File: src/rtl/clock_monitor_poller_if.sv
// Bus bundle for clock_monitor_poller: the CSR slave port and the measurement read master.
// The master modport is the poller's view; the slave modport is the interconnect/system view.
interface clock_monitor_poller_if;
   logic [4:0]  avs_ctrl_address;
   logic        avs_ctrl_read;
   logic        avs_ctrl_write;
   logic [31:0] avs_ctrl_writedata;
   logic [31:0] avs_ctrl_readdata;
   logic [3:0]  avm_meas_address;
   logic        avm_meas_read;
   logic        avm_meas_waitrequest;
   logic [31:0] avm_meas_readdata;
   logic        avm_meas_readdatavalid;

   modport master (
      input  avs_ctrl_address, avs_ctrl_read, avs_ctrl_write, avs_ctrl_writedata,
      output avs_ctrl_readdata,
      output avm_meas_address, avm_meas_read,
      input  avm_meas_waitrequest, avm_meas_readdata, avm_meas_readdatavalid
   );

   modport slave (
      output avs_ctrl_address, avs_ctrl_read, avs_ctrl_write, avs_ctrl_writedata,
      input  avs_ctrl_readdata,
      input  avm_meas_address, avm_meas_read,
      output avm_meas_waitrequest, avm_meas_readdata, avm_meas_readdatavalid
   );
endinterface

File: src/rtl/clock_monitor_poller.sv
// Polls per-channel frequency counters over Avalon-MM and raises sticky range alarms.
// Optional macro CLOCK_MONITOR_DEBOUNCE_EN: alarm only after two consecutive out-of-range samples.
module clock_monitor_poller #(
   parameter int NUM_CH      = 8,
   parameter int CLK_FREQ    = 125000000,
   parameter int TIMEOUT_CYC = 256
) (
   input  logic                   csi_clk_clk,
   input  logic                   rsi_reset_reset,
   clock_monitor_poller_if.master bus,
   output logic                   ins_irq_irq,
   output logic                   coe_alarm_led
);
   typedef enum logic [1:0] {S_IDLE, S_REQ, S_WAIT, S_CHECK} state_t;
   localparam int TW = $clog2(TIMEOUT_CYC + 1);

   state_t        r_state, w_state_next;
   logic [2:0]    r_ch, w_ch_next;
   logic [TW-1:0] r_tout;
   logic [31:0]   r_timer;
   logic [31:0]   r_period;
   logic          r_enable, r_irq_en;
   logic [7:0]    r_alarm;
   logic          r_bus_err, r_overrun;
   logic          r_sample_ok;
   logic [31:0]   r_readdata;
   logic          r_irq, r_led;
   logic [31:0]   r_last [0:7];
   logic [31:0]   r_min  [0:7];
   logic [31:0]   r_max  [0:7];

   logic          w_tick, w_latch, w_timeout, w_check, w_oor;
   logic          w_wr, w_w1c;
   logic [7:0]    w_alarm_set;
   logic [31:0]   w_rdata;

   assign w_wr  = bus.avs_ctrl_write;
   assign w_w1c = w_wr && (bus.avs_ctrl_address == 5'd3);

   // Periods 0 and 1 both degenerate to a tick every enabled cycle.
   assign w_tick = r_enable && ((r_period <= 32'd1) || (r_timer >= r_period - 32'd1));
   assign w_oor  = (r_last[r_ch] < r_min[r_ch]) || (r_last[r_ch] > r_max[r_ch]);

   assign bus.avm_meas_read    = (r_state == S_REQ);
   assign bus.avm_meas_address = (r_state == S_REQ) ? (4'd4 + {1'b0, r_ch}) : 4'd0;
   assign bus.avs_ctrl_readdata = r_readdata;
   assign ins_irq_irq   = r_irq;
   assign coe_alarm_led = r_led;

   always_comb begin
      w_state_next = r_state;
      w_ch_next    = r_ch;
      w_latch      = 1'b0;
      w_timeout    = 1'b0;
      w_check      = 1'b0;
      case (r_state)
         S_IDLE: if (w_tick) begin
            w_state_next = S_REQ;
            w_ch_next    = 3'd0;
         end
         S_REQ: if (!bus.avm_meas_waitrequest) w_state_next = S_WAIT;
         S_WAIT: begin
            if (bus.avm_meas_readdatavalid) begin
               w_latch      = 1'b1;
               w_state_next = S_CHECK;
            end else if (r_tout == TW'(TIMEOUT_CYC - 1)) begin
               w_timeout    = 1'b1;
               w_state_next = S_CHECK;
            end
         end
         S_CHECK: begin
            w_check = 1'b1;
            // Disabling mid-sweep lets the current channel finish, then abandons the rest.
            if ((r_ch == 3'(NUM_CH - 1)) || !r_enable) begin
               w_state_next = S_IDLE;
            end else begin
               w_state_next = S_REQ;
               w_ch_next    = r_ch + 3'd1;
            end
         end
         default: w_state_next = S_IDLE;
      endcase
   end

`ifdef CLOCK_MONITOR_DEBOUNCE_EN
   logic [1:0] r_miss [0:7];

   always_ff @(posedge csi_clk_clk or posedge rsi_reset_reset) begin
      if (rsi_reset_reset) begin
         for (int i = 0; i < 8; i++) r_miss[i] <= 2'd0;
      end else if (w_check) begin
         if (!r_sample_ok || !w_oor) r_miss[r_ch] <= 2'd0;
         else if (r_miss[r_ch] != 2'd3) r_miss[r_ch] <= r_miss[r_ch] + 2'd1;
      end
   end

   always_comb begin
      w_alarm_set = 8'd0;
      if (w_check && r_sample_ok && w_oor && (r_miss[r_ch] != 2'd0)) w_alarm_set[r_ch] = 1'b1;
   end
`else
   always_comb begin
      w_alarm_set = 8'd0;
      if (w_check && r_sample_ok && w_oor) w_alarm_set[r_ch] = 1'b1;
   end
`endif

   always_comb begin
      w_rdata = 32'hdeadbeef;
      case (bus.avs_ctrl_address)
         5'd0: w_rdata = 32'hc10c3010;
         5'd1: w_rdata = 32'h00010000;
         5'd2: w_rdata = {30'd0, r_irq_en, r_enable};
         5'd3: w_rdata = {22'd0, r_overrun, r_bus_err, r_alarm};
         5'd4: w_rdata = r_period;
         default: ;
      endcase
      for (int i = 0; i < NUM_CH; i++) begin
         if (bus.avs_ctrl_address == 5'(5 + i))      w_rdata = r_last[i];
         if (bus.avs_ctrl_address == 5'(13 + 2 * i)) w_rdata = r_min[i];
         if (bus.avs_ctrl_address == 5'(14 + 2 * i)) w_rdata = r_max[i];
      end
   end

   always_ff @(posedge csi_clk_clk or posedge rsi_reset_reset) begin
      if (rsi_reset_reset) begin
         r_state     <= S_IDLE;
         r_ch        <= 3'd0;
         r_tout      <= '0;
         r_timer     <= 32'd0;
         r_sample_ok <= 1'b0;
         for (int i = 0; i < 8; i++) r_last[i] <= 32'd0;
      end else begin
         r_state <= w_state_next;
         r_ch    <= w_ch_next;
         r_tout  <= (r_state == S_WAIT) ? r_tout + 1'b1 : '0;
         r_timer <= (!r_enable || w_tick) ? 32'd0 : r_timer + 32'd1;
         if (w_latch) begin
            r_last[r_ch] <= bus.avm_meas_readdata;
            r_sample_ok  <= 1'b1;
         end else if (w_timeout) begin
            r_sample_ok  <= 1'b0;
         end
      end
   end

   // CSR block: set beats write-1-to-clear when both hit a status bit together.
   always_ff @(posedge csi_clk_clk or posedge rsi_reset_reset) begin
      if (rsi_reset_reset) begin
         r_enable   <= 1'b0;
         r_irq_en   <= 1'b0;
         r_period   <= 32'(CLK_FREQ);
         r_alarm    <= 8'd0;
         r_bus_err  <= 1'b0;
         r_overrun  <= 1'b0;
         r_readdata <= 32'd0;
         r_irq      <= 1'b0;
         r_led      <= 1'b0;
         for (int i = 0; i < 8; i++) begin
            r_min[i] <= 32'd0;
            r_max[i] <= 32'hffffffff;
         end
      end else begin
         if (w_wr && bus.avs_ctrl_address == 5'd2) begin
            r_enable <= bus.avs_ctrl_writedata[0];
            r_irq_en <= bus.avs_ctrl_writedata[1];
         end
         if (w_wr && bus.avs_ctrl_address == 5'd4) r_period <= bus.avs_ctrl_writedata;
         for (int i = 0; i < NUM_CH; i++) begin
            if (w_wr && bus.avs_ctrl_address == 5'(13 + 2 * i)) r_min[i] <= bus.avs_ctrl_writedata;
            if (w_wr && bus.avs_ctrl_address == 5'(14 + 2 * i)) r_max[i] <= bus.avs_ctrl_writedata;
         end
         r_alarm   <= (r_alarm & ~(w_w1c ? bus.avs_ctrl_writedata[7:0] : 8'd0)) | w_alarm_set;
         r_bus_err <= (r_bus_err & ~(w_w1c & bus.avs_ctrl_writedata[8])) | w_timeout;
         r_overrun <= (r_overrun & ~(w_w1c & bus.avs_ctrl_writedata[9]))
                      | (w_tick && (r_state != S_IDLE));
         if (bus.avs_ctrl_read) r_readdata <= w_rdata;
         r_irq <= r_irq_en & (|{r_overrun, r_bus_err, r_alarm});
         r_led <= |r_alarm;
      end
   end
endmodule

File: src/flat_wrapper.sv
// flat-port wrapper written by rule: the top's interface ports become plain ports
module clock_monitor_poller_flat 
#(
   parameter int NUM_CH      = 8,
   parameter int CLK_FREQ    = 125000000,
   parameter int TIMEOUT_CYC = 256
)
  (csi_clk_clk, rsi_reset_reset, ins_irq_irq, coe_alarm_led, bus_avs_ctrl_address, bus_avs_ctrl_read, bus_avs_ctrl_write, bus_avs_ctrl_writedata, bus_avs_ctrl_readdata, bus_avm_meas_address, bus_avm_meas_read, bus_avm_meas_waitrequest, bus_avm_meas_readdata, bus_avm_meas_readdatavalid);
  clock_monitor_poller_if bus_i ();
  input  logic csi_clk_clk;
  input  logic rsi_reset_reset;
  output logic ins_irq_irq;
  output logic coe_alarm_led;
  input wire logic [$bits(bus_i.avs_ctrl_address)-1:0] bus_avs_ctrl_address;
  input wire logic [$bits(bus_i.avs_ctrl_read)-1:0] bus_avs_ctrl_read;
  input wire logic [$bits(bus_i.avs_ctrl_write)-1:0] bus_avs_ctrl_write;
  input wire logic [$bits(bus_i.avs_ctrl_writedata)-1:0] bus_avs_ctrl_writedata;
  output wire logic [$bits(bus_i.avs_ctrl_readdata)-1:0] bus_avs_ctrl_readdata;
  output wire logic [$bits(bus_i.avm_meas_address)-1:0] bus_avm_meas_address;
  output wire logic [$bits(bus_i.avm_meas_read)-1:0] bus_avm_meas_read;
  input wire logic [$bits(bus_i.avm_meas_waitrequest)-1:0] bus_avm_meas_waitrequest;
  input wire logic [$bits(bus_i.avm_meas_readdata)-1:0] bus_avm_meas_readdata;
  input wire logic [$bits(bus_i.avm_meas_readdatavalid)-1:0] bus_avm_meas_readdatavalid;
  assign bus_i.avs_ctrl_address = bus_avs_ctrl_address;
  assign bus_i.avs_ctrl_read = bus_avs_ctrl_read;
  assign bus_i.avs_ctrl_write = bus_avs_ctrl_write;
  assign bus_i.avs_ctrl_writedata = bus_avs_ctrl_writedata;
  assign bus_avs_ctrl_readdata = bus_i.avs_ctrl_readdata;
  assign bus_avm_meas_address = bus_i.avm_meas_address;
  assign bus_avm_meas_read = bus_i.avm_meas_read;
  assign bus_i.avm_meas_waitrequest = bus_avm_meas_waitrequest;
  assign bus_i.avm_meas_readdata = bus_avm_meas_readdata;
  assign bus_i.avm_meas_readdatavalid = bus_avm_meas_readdatavalid;
  clock_monitor_poller #(.NUM_CH(NUM_CH), .CLK_FREQ(CLK_FREQ), .TIMEOUT_CYC(TIMEOUT_CYC)) u_core (.csi_clk_clk(csi_clk_clk), .rsi_reset_reset(rsi_reset_reset), .bus(bus_i), .ins_irq_irq(ins_irq_irq), .coe_alarm_led(coe_alarm_led));
endmodule
File: config.mk
export PLATFORM = asap7
export DESIGN_NAME = clock_monitor_poller_flat
export DESIGN_NICKNAME = d
export VERILOG_FILES = /design/src/rtl/clock_monitor_poller_if.sv /design/src/rtl/clock_monitor_poller.sv /design/src/flat_wrapper.sv
export SDC_FILE = /design/constraint.sdc
export NUM_CORES = 2
export LEC_CHECK = 0
export BUFFER_PORTS_ARGS = -buffer_cell BUFx2_ASAP7_75t_R
export CAP_MARGIN = 0
export CORE_ASPECT_RATIO = 0.8
export CORE_MARGIN = 1
export CORE_UTILIZATION = 45
export CORNER = WC
export DETAILED_ROUTE_END_ITERATION = 6
export GPL_TIMING_DRIVEN = 0
export PLACE_DENSITY = 0.62
export SKIP_LAST_GASP = 1
export SYNTH_ARGS = -nofsm -noshare
export SYNTH_HDL_FRONTEND = slang
export SYNTH_SLANG_ARGS = --single-unit
File: constraint.sdc
# times in ps, capacitances in fF
create_clock -name csi_clk_clk -period 7820 [get_ports csi_clk_clk]
set_clock_uncertainty 15 [all_clocks]
set_input_delay 0 -clock csi_clk_clk [delete_from_list [all_inputs] [get_ports csi_clk_clk]]
set_output_delay 0 -clock csi_clk_clk [all_outputs]
set_load 5 [all_outputs]
File: asap7_excerpts/config.mk
# Excerpt of asap7/config.mk
# The design's config.mk overrides what is set with ?=.
export DONT_USE_CELLS          = *x1p*_ASAP7* *xp*_ASAP7*
export DONT_USE_CELLS          += SDF* ICG*
export MIN_ROUTING_LAYER       ?= M2
export MIN_CLK_ROUTING_LAYER   ?= M4
export MAX_ROUTING_LAYER       ?= M7
File: asap7_excerpts/tech.lef
# Excerpt of asap7/lef/asap7_tech_1x_201209.lef
LAYER M2
  TYPE ROUTING ;
  DIRECTION HORIZONTAL ;
  WIDTH 0.018 ;
  PITCH 0.045 0.036 ;
END M2
LAYER M3
  TYPE ROUTING ;
  DIRECTION VERTICAL ;
  PITCH 0.036 ;
  WIDTH 0.018 ;
END M3
LAYER M4
  TYPE ROUTING ;
  DIRECTION HORIZONTAL ;
  PITCH 0.048 ;
  WIDTH 0.024 ;
END M4
LAYER M5
  TYPE ROUTING ;
  DIRECTION VERTICAL ;
  PITCH 0.048 ;
  WIDTH 0.024 ;
END M5
LAYER M6
  TYPE ROUTING ;
  DIRECTION HORIZONTAL ;
  PITCH 0.064 ;
  WIDTH 0.032 ;
END M6
LAYER M7
  TYPE ROUTING ;
  DIRECTION VERTICAL ;
  PITCH 0.064 ;
  WIDTH 0.032 ;
  TYPE ROUTING ;
  DIRECTION VERTICAL ;
END M7
# Excerpt of asap7/lef/asap7sc7p5t_28_R_1x_220121a.lef
SITE asap7sc7p5t
  CLASS CORE ;
  SIZE 0.054 BY 0.270 ;
END asap7sc7p5t
File: asap7_excerpts/setRC.tcl
# Excerpt of asap7/setRC.tcl
# kohm/um and fF/um, for estimates until the routed wires are extracted.
set_layer_rc -layer M2 -resistance 4.62311E-02 -capacitance 1.84542E-01
set_layer_rc -layer M3 -resistance 3.63251E-02 -capacitance 1.53955E-01
set_layer_rc -layer M4 -resistance 2.03083E-02 -capacitance 1.89434E-01
set_layer_rc -layer M5 -resistance 1.93005E-02 -capacitance 1.71593E-01
set_layer_rc -layer M6 -resistance 1.18619E-02 -capacitance 1.76146E-01
set_layer_rc -layer M7 -resistance 1.25311E-02 -capacitance 1.47030E-01
set_wire_rc -signal -resistance 3.23151E-02 -capacitance 1.73323E-01
set_wire_rc -clock -resistance 5.13971E-02 -capacitance 1.44549E-01
File: asap7_excerpts/cells.lib
/* Excerpt of the cell library that the flow read, with its values unchanged. Cells: for some kinds
   of gate, the type with the most total area after synthesis. Some cells of the worst setup path
   after synthesis are included. Delay tables are given for some arcs of that path, cut to the rows
   and columns near its slews and loads. Where several tables fit an arc's edges, the slowest sets
   its delay; tables that set no delay on this path are left out. All files have the units and
   conditions of the first. Everything else is left out. */
/* asap7/lib/NLDM/asap7sc7p5t_OA_RVT_SS_nldm_211120.lib.gz */
library (asap7sc7p5t_OA_RVT_SS_nldm_211120) {
  delay_model : table_lookup;
  capacitive_load_unit (1,ff);
  leakage_power_unit : "1pW";
  time_unit : "1ps";
  voltage_unit : "1V";
  nom_temperature : 100;
  nom_voltage : 0.63;
  operating_conditions (PVT_0P63V_100C) {
    process : 1;
    temperature : 100;
    voltage : 0.63;
  }
  cell (OA21x2_ASAP7_75t_R) {
    area : 0.10206;
    leakage_power () {
      value : 2495.68;
    }
    pin (Y) {
      direction : output;
      function : "(A1 * B) + (A2 * B)";
    }
    pin (A1) {
      direction : input;
      capacitance : 0.513005;
    }
    pin (A2) {
      direction : input;
      capacitance : 0.542924;
    }
    pin (B) {
      direction : input;
      capacitance : 0.531608;
    }
  }
}
/* asap7/lib/NLDM/asap7sc7p5t_SEQ_RVT_SS_nldm_220123.lib */
library (asap7sc7p5t_SEQ_RVT_SS_nldm_220123) {
  lu_table_template (delay_template_7x7) {
    variable_1 : input_net_transition;
    variable_2 : total_output_net_capacitance;
  }
  cell (DFFASRHQNx1_ASAP7_75t_R) {
    area : 0.37908;
    leakage_power () {
      value : 4004.39;
    }
    pin (QN) {
      direction : output;
      function : "IQN";
      timing () {
        related_pin : "CLK";
        timing_sense : non_unate;
        timing_type : rising_edge;
        cell_fall (delay_template_7x7) {
          index_1 ("5, 10");
          index_2 ("2.88, 5.76");
          values ( \
            "103.894, 124.444", \
            "105.75, 126.286" \
          );
        }
      }
    }
    pin (CLK) {
      direction : input;
      capacitance : 0.433982;
    }
    pin (D) {
      direction : input;
      capacitance : 0.527811;
    }
    pin (RESETN) {
      direction : input;
      capacitance : 0.704025;
    }
    pin (SETN) {
      direction : input;
      capacitance : 1.02641;
    }
    ff (IQN,IQNN) {
      clear : "!SETN";
      clocked_on : "CLK";
      next_state : "!D";
      preset : "!RESETN";
    }
  }
}
/* asap7/lib/NLDM/asap7sc7p5t_SIMPLE_RVT_SS_nldm_211120.lib.gz */
library (asap7sc7p5t_SIMPLE_RVT_SS_nldm_211120) {
  lu_table_template (delay_template_7x7_x1) {
    variable_1 : input_net_transition;
    variable_2 : total_output_net_capacitance;
  }
  cell (AND3x1_ASAP7_75t_R) {
    area : 0.08748;
    pin (Y) {
      direction : output;
      function : "(A * B * C)";
      timing () {
        related_pin : "C";
        timing_sense : positive_unate;
        timing_type : combinational;
        cell_rise (delay_template_7x7_x1) {
          index_1 ("10, 20, 40");
          index_2 ("0.72, 1.44, 2.88");
          values ( \
            "35.3801, 41.2775, 51.5243", \
            "37.4584, 43.3285, 53.571", \
            "41.2338, 47.1267, 57.3482" \
          );
        }
      }
    }
    pin (A) {
      direction : input;
      capacitance : 0.548668;
    }
    pin (B) {
      direction : input;
      capacitance : 0.511133;
    }
    pin (C) {
      direction : input;
      capacitance : 0.510343;
    }
  }
  cell (NAND2x1_ASAP7_75t_R) {
    area : 0.08748;
    leakage_power () {
      value : 1019.9;
    }
    pin (Y) {
      direction : output;
      function : "(!A) + (!B)";
    }
    pin (A) {
      direction : input;
      capacitance : 0.924899;
    }
    pin (B) {
      direction : input;
      capacitance : 0.924444;
    }
  }
  cell (OR4x2_ASAP7_75t_R) {
    area : 0.11664;
    pin (Y) {
      direction : output;
      function : "(A) + (B) + (C) + (D)";
      timing () {
        related_pin : "D";
        timing_sense : positive_unate;
        timing_type : combinational;
        cell_fall (delay_template_7x7_x1) {
          index_1 ("40, 80");
          index_2 ("1.44, 2.88, 5.76, 11.52");
          values ( \
            "76.6052, 83.9316, 95.3649, 113.635", \
            "82.3761, 89.707, 101.082, 119.359" \
          );
        }
      }
    }
    pin (A) {
      direction : input;
      capacitance : 0.552405;
    }
    pin (B) {
      direction : input;
      capacitance : 0.507768;
    }
    pin (C) {
      direction : input;
      capacitance : 0.505396;
    }
    pin (D) {
      direction : input;
      capacitance : 0.523285;
    }
  }
  cell (OR5x2_ASAP7_75t_R) {
    area : 0.13122;
    pin (Y) {
      direction : output;
      function : "(A) + (B) + (C) + (D) + (E)";
      timing () {
        related_pin : "E";
        timing_sense : positive_unate;
        timing_type : combinational;
        cell_fall (delay_template_7x7_x1) {
          index_1 ("20, 40, 80");
          index_2 ("1.44, 2.88, 5.76");
          values ( \
            "89.7898, 97.9336, 110.562", \
            "92.9012, 101.055, 113.648", \
            "98.0147, 106.168, 118.725" \
          );
        }
      }
    }
    pin (A) {
      direction : input;
      capacitance : 0.482378;
    }
    pin (B) {
      direction : input;
      capacitance : 0.432073;
    }
    pin (C) {
      direction : input;
      capacitance : 0.430421;
    }
    pin (D) {
      direction : input;
      capacitance : 0.432765;
    }
    pin (E) {
      direction : input;
      capacitance : 0.470521;
    }
  }
  cell (XOR2x2_ASAP7_75t_R) {
    area : 0.16038;
    pin (Y) {
      direction : output;
      function : "(A * !B) + (!A * B)";
      timing () {
        related_pin : "B";
        timing_sense : negative_unate;
        timing_type : combinational;
        when : "A";
        cell_rise (delay_template_7x7_x1) {
          index_1 ("20, 40, 80");
          index_2 ("1.44, 2.88");
          values ( \
            "53.2917, 59.2748", \
            "59.9333, 65.8999", \
            "69.838, 75.7896" \
          );
        }
      }
    }
    pin (A) {
      direction : input;
      capacitance : 0.847255;
    }
    pin (B) {
      direction : input;
      capacitance : 0.901156;
    }
  }
}
# --- Cells and area after synthesis, for the excerpt's cell types ---
synth_cell_usage:
  columns: ["cell_type", "n", "total_area_um2"]
  rows:
  - ["DFFASRHQNx1", 893, 338.518]
  - ["OA21x2", 960, 97.978]
  - ["NAND2x1", 837, 73.221]
  - ["AND3x1", 72, 6.299]
  - ["XOR2x2", 14, 2.245]
  - ["OR5x2", 3, 0.394]
  - ["OR4x2", 2, 0.233]
  - ["other types (38)", 2728, 272.004]
  - ["total", 5509, 790.892]

# --- Cell delays on the worst setup path before layout ---
# OpenSTA, ideal clock, no wires.
synth_path_start:
  kind: "reg2reg"
  launch_clock_arrival_ps: 0.0
synth_path_arcs:
  columns: ["cell_type", "arc", "edge_in_out", "input_transition_ps", "load_cap_fF", "arc_delay_ps"]
  rows:
  - ["DFFASRHQNx1", "CLK to QN", "rise to fall", 0.0, 4.45, 113.3]
  - ["OR5x2", "A to Y", "fall to fall", 74.8, 3.36, 99.6]
  - ["OR5x2", "D to Y", "fall to fall", 44.0, 2.42, 98.1]
  - ["OR3x1", "C to Y", "fall to fall", 38.6, 2.94, 64.5]
  - ["OR4x2", "D to Y", "fall to fall", 41.2, 3.24, 85.5]
  - ["OR5x2", "E to Y", "fall to fall", 38.2, 2.42, 98.1]
  - ["OR3x1", "C to Y", "fall to fall", 38.6, 2.77, 63.6]
  - ["OR3x1", "C to Y", "fall to fall", 39.8, 2.94, 64.8]
  - ["OR4x2", "D to Y", "fall to fall", 41.3, 2.77, 83.6]
  - ["OR3x1", "C to Y", "fall to fall", 35.7, 2.42, 60.8]
  - ["OR3x1", "C to Y", "fall to fall", 36.4, 2.77, 63.2]
  - ["XOR2x2", "B to Y", "fall to rise", 39.9, 0.51, 56.0]
  - ["AND3x1", "C to Y", "rise to rise", 14.9, 0.53, 34.8]
synth_path_end:
  t_arrival_ps: 985.9
  t_required_ps: 7769.5
  setup_slack_ps: 6783.5

==> flow_summary.yaml <==
power_and_ir_drop:
  power.share.clock_pct: 19.4
  p_leak_nw: 9349
  switching_share_pct: 40.07
  p_sw_w: 0.0002039
  pwr-share-comb_pct: 46.8
  p_int_w: 0.0002956
  power_frac_seq_pct: 33.8
  ir_drop_v: 0.0002497
  finalPower_w: 0.0005089
  powerDensity_nw_per_um2: 558.1
job:
  maxCapViolations: 0
setup_path:
  critPathBufInv: 6
  crit_path_end_kind: "register"
  critical_path.max_stage_delay_ps: 113
  worstSetupPathType: "register to register"
  crit_top_cell: "BUFx2"
  crit_arrival_ps: 1246
  cpLargestDelayFamily: "buffers and inverters"
  cp.required_ps: 7929
  cp_cell_sequence: "BUFx2 -> BUFx2 -> BUFx2 -> BUFx2 -> BUFx2 -> NAND2x1 -> OA211x2 -> OAI22x1 -> OA211x2 -> NAND3x1 -> OR3x1 -> OR4x1 -> OA21x2 -> OA31x2 -> AO32x1 -> BUFx2"
  startpoint_type: "register"
  worstPathMaxFanout: 10
  cp_slowest_cell: "BUFx2"
cts:
  cts_buffers: 50
  hold_buffers: 369
  htreeDepth: 2
  cts_setup_buffers: 0
  clk_latency_ps: 140
  cts_root_buf: "BUFx16f"
  cts.clk_slew.worst_paths_ps: 24
  clockBufferDepth: 3
  cts_resized: 0
  cts.sinks: 893
  cts_tree: "built"
cells_and_area:
  area_growth_pct: 15.28
  nets: 7025
  antenna_cells: 0
  drive_gt1_share_pct: 40.64
timing:
  hold_viol: 0
  fmax_mhz: 879.3
  fin_setup_tns_ps: 0
  setup_viol: 0
  rsz0062_at_grt: "false"
  fin_ws_ps: 6683
  maxSlewViolCount: 0
  fin_crit_sh_pct: 14.54
  tightest_slew_ps: 274.5
  layout_min_cycle_time_ps: 1137
  relSlewSlack_pct: 14.23
  fin_hold_ws_ps: 12.17
route:
  drt-initial-drc-count: 3241
  antenna_left: 0
  viasPerCell: 10.56
  wl_per_cell_um: 5.526
  wl_mm: 40.54
  dr.max_layer_used: "M7"
  firstDrtPassIters: 7
  vias: 77440
  wl_m2_mm: 11.32
  wl_m4_mm: 10.37
  route.m3.wl_mm: 15.48
  drcViolationCount: 4
placement:
  place_hpwl_mm: 30.84
  gp_congestion: 0.8227
  io_buffers: 98
  place_ws_ps: 6737
die:
  io-pin-count: 114
  start_util_pct: 45.34
  std_cell_rows: 138
  die_width_um: 48.87
  dieArea_um2: 1930
  fp.dieH_um: 39.50
  core_area_um2: 1744
global_route:
  grt.overflow.total: 0
  grt_pass1_vias: 57890
  track_usage_pct: 23.94
  grt_max_degree: 40
  grt_first_pass_wirelength_mm: 50.96
logic_synthesis:
  syn_area_um2: 790.9
  synth.distinct_cells: 45
  synth_flop_cell: "DFFASRHQNx1"
  synth_seq_area_share_pct: 42.80
  yosysWarnings: 1
  syn-mean-instance-area_um2: 0.1436
  ys_async_sr_fraction_pct: 100.0
  synth.ff_latch_count: 893
  synth_cells: 5509
outcome:
  status: "finished with violations"
  violations: "DRC"
min_path:
  hold_class: "input pin to register"
cells in the final DEF (no fill, tap or decap), drive strengths merged, types with 77 or more instances in the layout:
cell       count
INV          247
NAND2        837
AO21         431
AO221        188
OA22         134
OA21         960
OAI21         88
DFFASRHQN    893
AND2         235
TIEHI        893
OR2          109
OR3           99
AND4          77
BUF         1067
OA211        150
cell usage after synthesis (4+ instances only):
library cell  count  area share [%]
OA21x2          960              12
DFFASRHQNx1     893              43
NAND2x1         837             9.3
BUFx2           498             4.6
AO21x1          431             4.8
AND2x2          235             2.6
INVx1           233             1.3
AO221x1         187             3.4
OA211x2         150             2.2
OA22x2          134             2.5
OR2x2           105             1.2
OR3x1            99             1.1
OAI21x1          88             1.3
AND3x1           72            0.80
AO32x1           69             1.0
AND4x1           66            0.85
NOR2x1           62            0.69
OAI22x1          60             1.1
XNOR2x2          50             1.0
AO22x1           37            0.61
OR4x1            37            0.48
OA222x2          35            0.77
AOI21x1          32            0.47
AO211x2          16            0.47
AOI211x1         16            0.35
AOI22x1          14            0.26
MAJx2            14            0.23
XOR2x2           14            0.28
AND4x2           11            0.16
AO222x2           9            0.20
AND5x1            7            0.10
OR5x1             7            0.10
AOI221x1          6            0.15
OR2x4             4           0.059
per-layer routing:
layer | GRT usage [%] | up-vias
M1 | - | 21650
M2 | 49.72 | 41150
M3 | 38.84 | 11520
M4 | 23.54 | 2492
M5 | 7.924 | 619
M6 | 1.457 | 12
M7 | 0 | -
logic make-up (layout without fill, tap and decap cells):
group                    count (synthesis)  after routing  share of synthesized area, %
flip-flops                             893            893                         42.80
buffers and inverters                  731           1319                         5.879
adder cells (fa/ha/maj)                 14             14                        0.2323
XOR/XNOR                                64             64                         1.298
AO/OA/AOI/OAI                         2255           2255                         32.27
AND/OR/NAND/NOR                       1551           1551                         17.51
other                                    1            893                      0.005530
through the flow:
step                utilization (%)  std cells  area, um^2
finish                        52.26       7335       911.7
global route                  52.26       7335       911.7
CTS                           52.26       7335       911.7
detailed placement            49.11       6875       856.8
global placement              48.56       6845       847.1
floorplan                         -       6401       829.9
worst min-delay path, stage by stage:
cell	delay, ps
BUFx2	23
BUFx2	26
BUFx2	26
BUFx2	27
BUFx2	40
OA21x2	40
registers in the layout (all words and copies together) (netlist names):
name	count
u_core.r_sample_ok	1
u_core.r_enable	1
u_core.r_tout	9
u_core.r_ch	3
u_core.r_period	32
u_core.bus.avs_ctrl_readdata	32
u_core.r_bus_err	1
u_core.r_irq_en	1
u_core.ins_irq_irq	1
u_core.coe_alarm_led	1
u_core.r_min	256
u_core.r_state	2
u_core.r_max	256
u_core.r_timer	32
u_core.r_overrun	1
u_core.r_last	256
u_core.r_alarm	8
final timing paths:
path,startpoint,endpoint,slack (ps),depth (start not counted)
max,u_core.r_ch[1],u_core.r_alarm[7],6683,16
min,bus_avs_ctrl_writedata[12],u_core.r_min[44],12,6
max reg2reg,u_core.r_ch[1],u_core.r_alarm[7],6683,16
min reg2reg,u_core.bus.avs_ctrl_readdata[25],u_core.bus.avs_ctrl_readdata[25],66,1
max in group asynchronous,rsi_reset_reset,u_core.r_period[24],7239,15
min in group asynchronous,rsi_reset_reset,u_core.r_min[102],33,8
power groups by stage:
stage	clock network, W	registers (W)	logic, W
finish	0.0000986	0.000172	0.000238
global route	0.000102	0.000171	0.000237
CTS	0.0000983	0.000169	0.000227
detailed placement	0	0.000170	0.000222
global placement	0	0.000182	0.000219
floorplan	0	0.000162	0.000173
layout make-up:
class                      instances  area [um^2]
fill                            9153        832.7
multi-input combinational       3884        405.8
sequential                       893        338.5
inverter                         233        10.24
buffer                           498        36.30
tap                              346        10.09
clock inverter                    19        3.018
clock buffer                      72        25.06
tie                              893        39.06
timing repair buffer             497        43.61
Note: power is estimated with default switching activity, not from simulation.
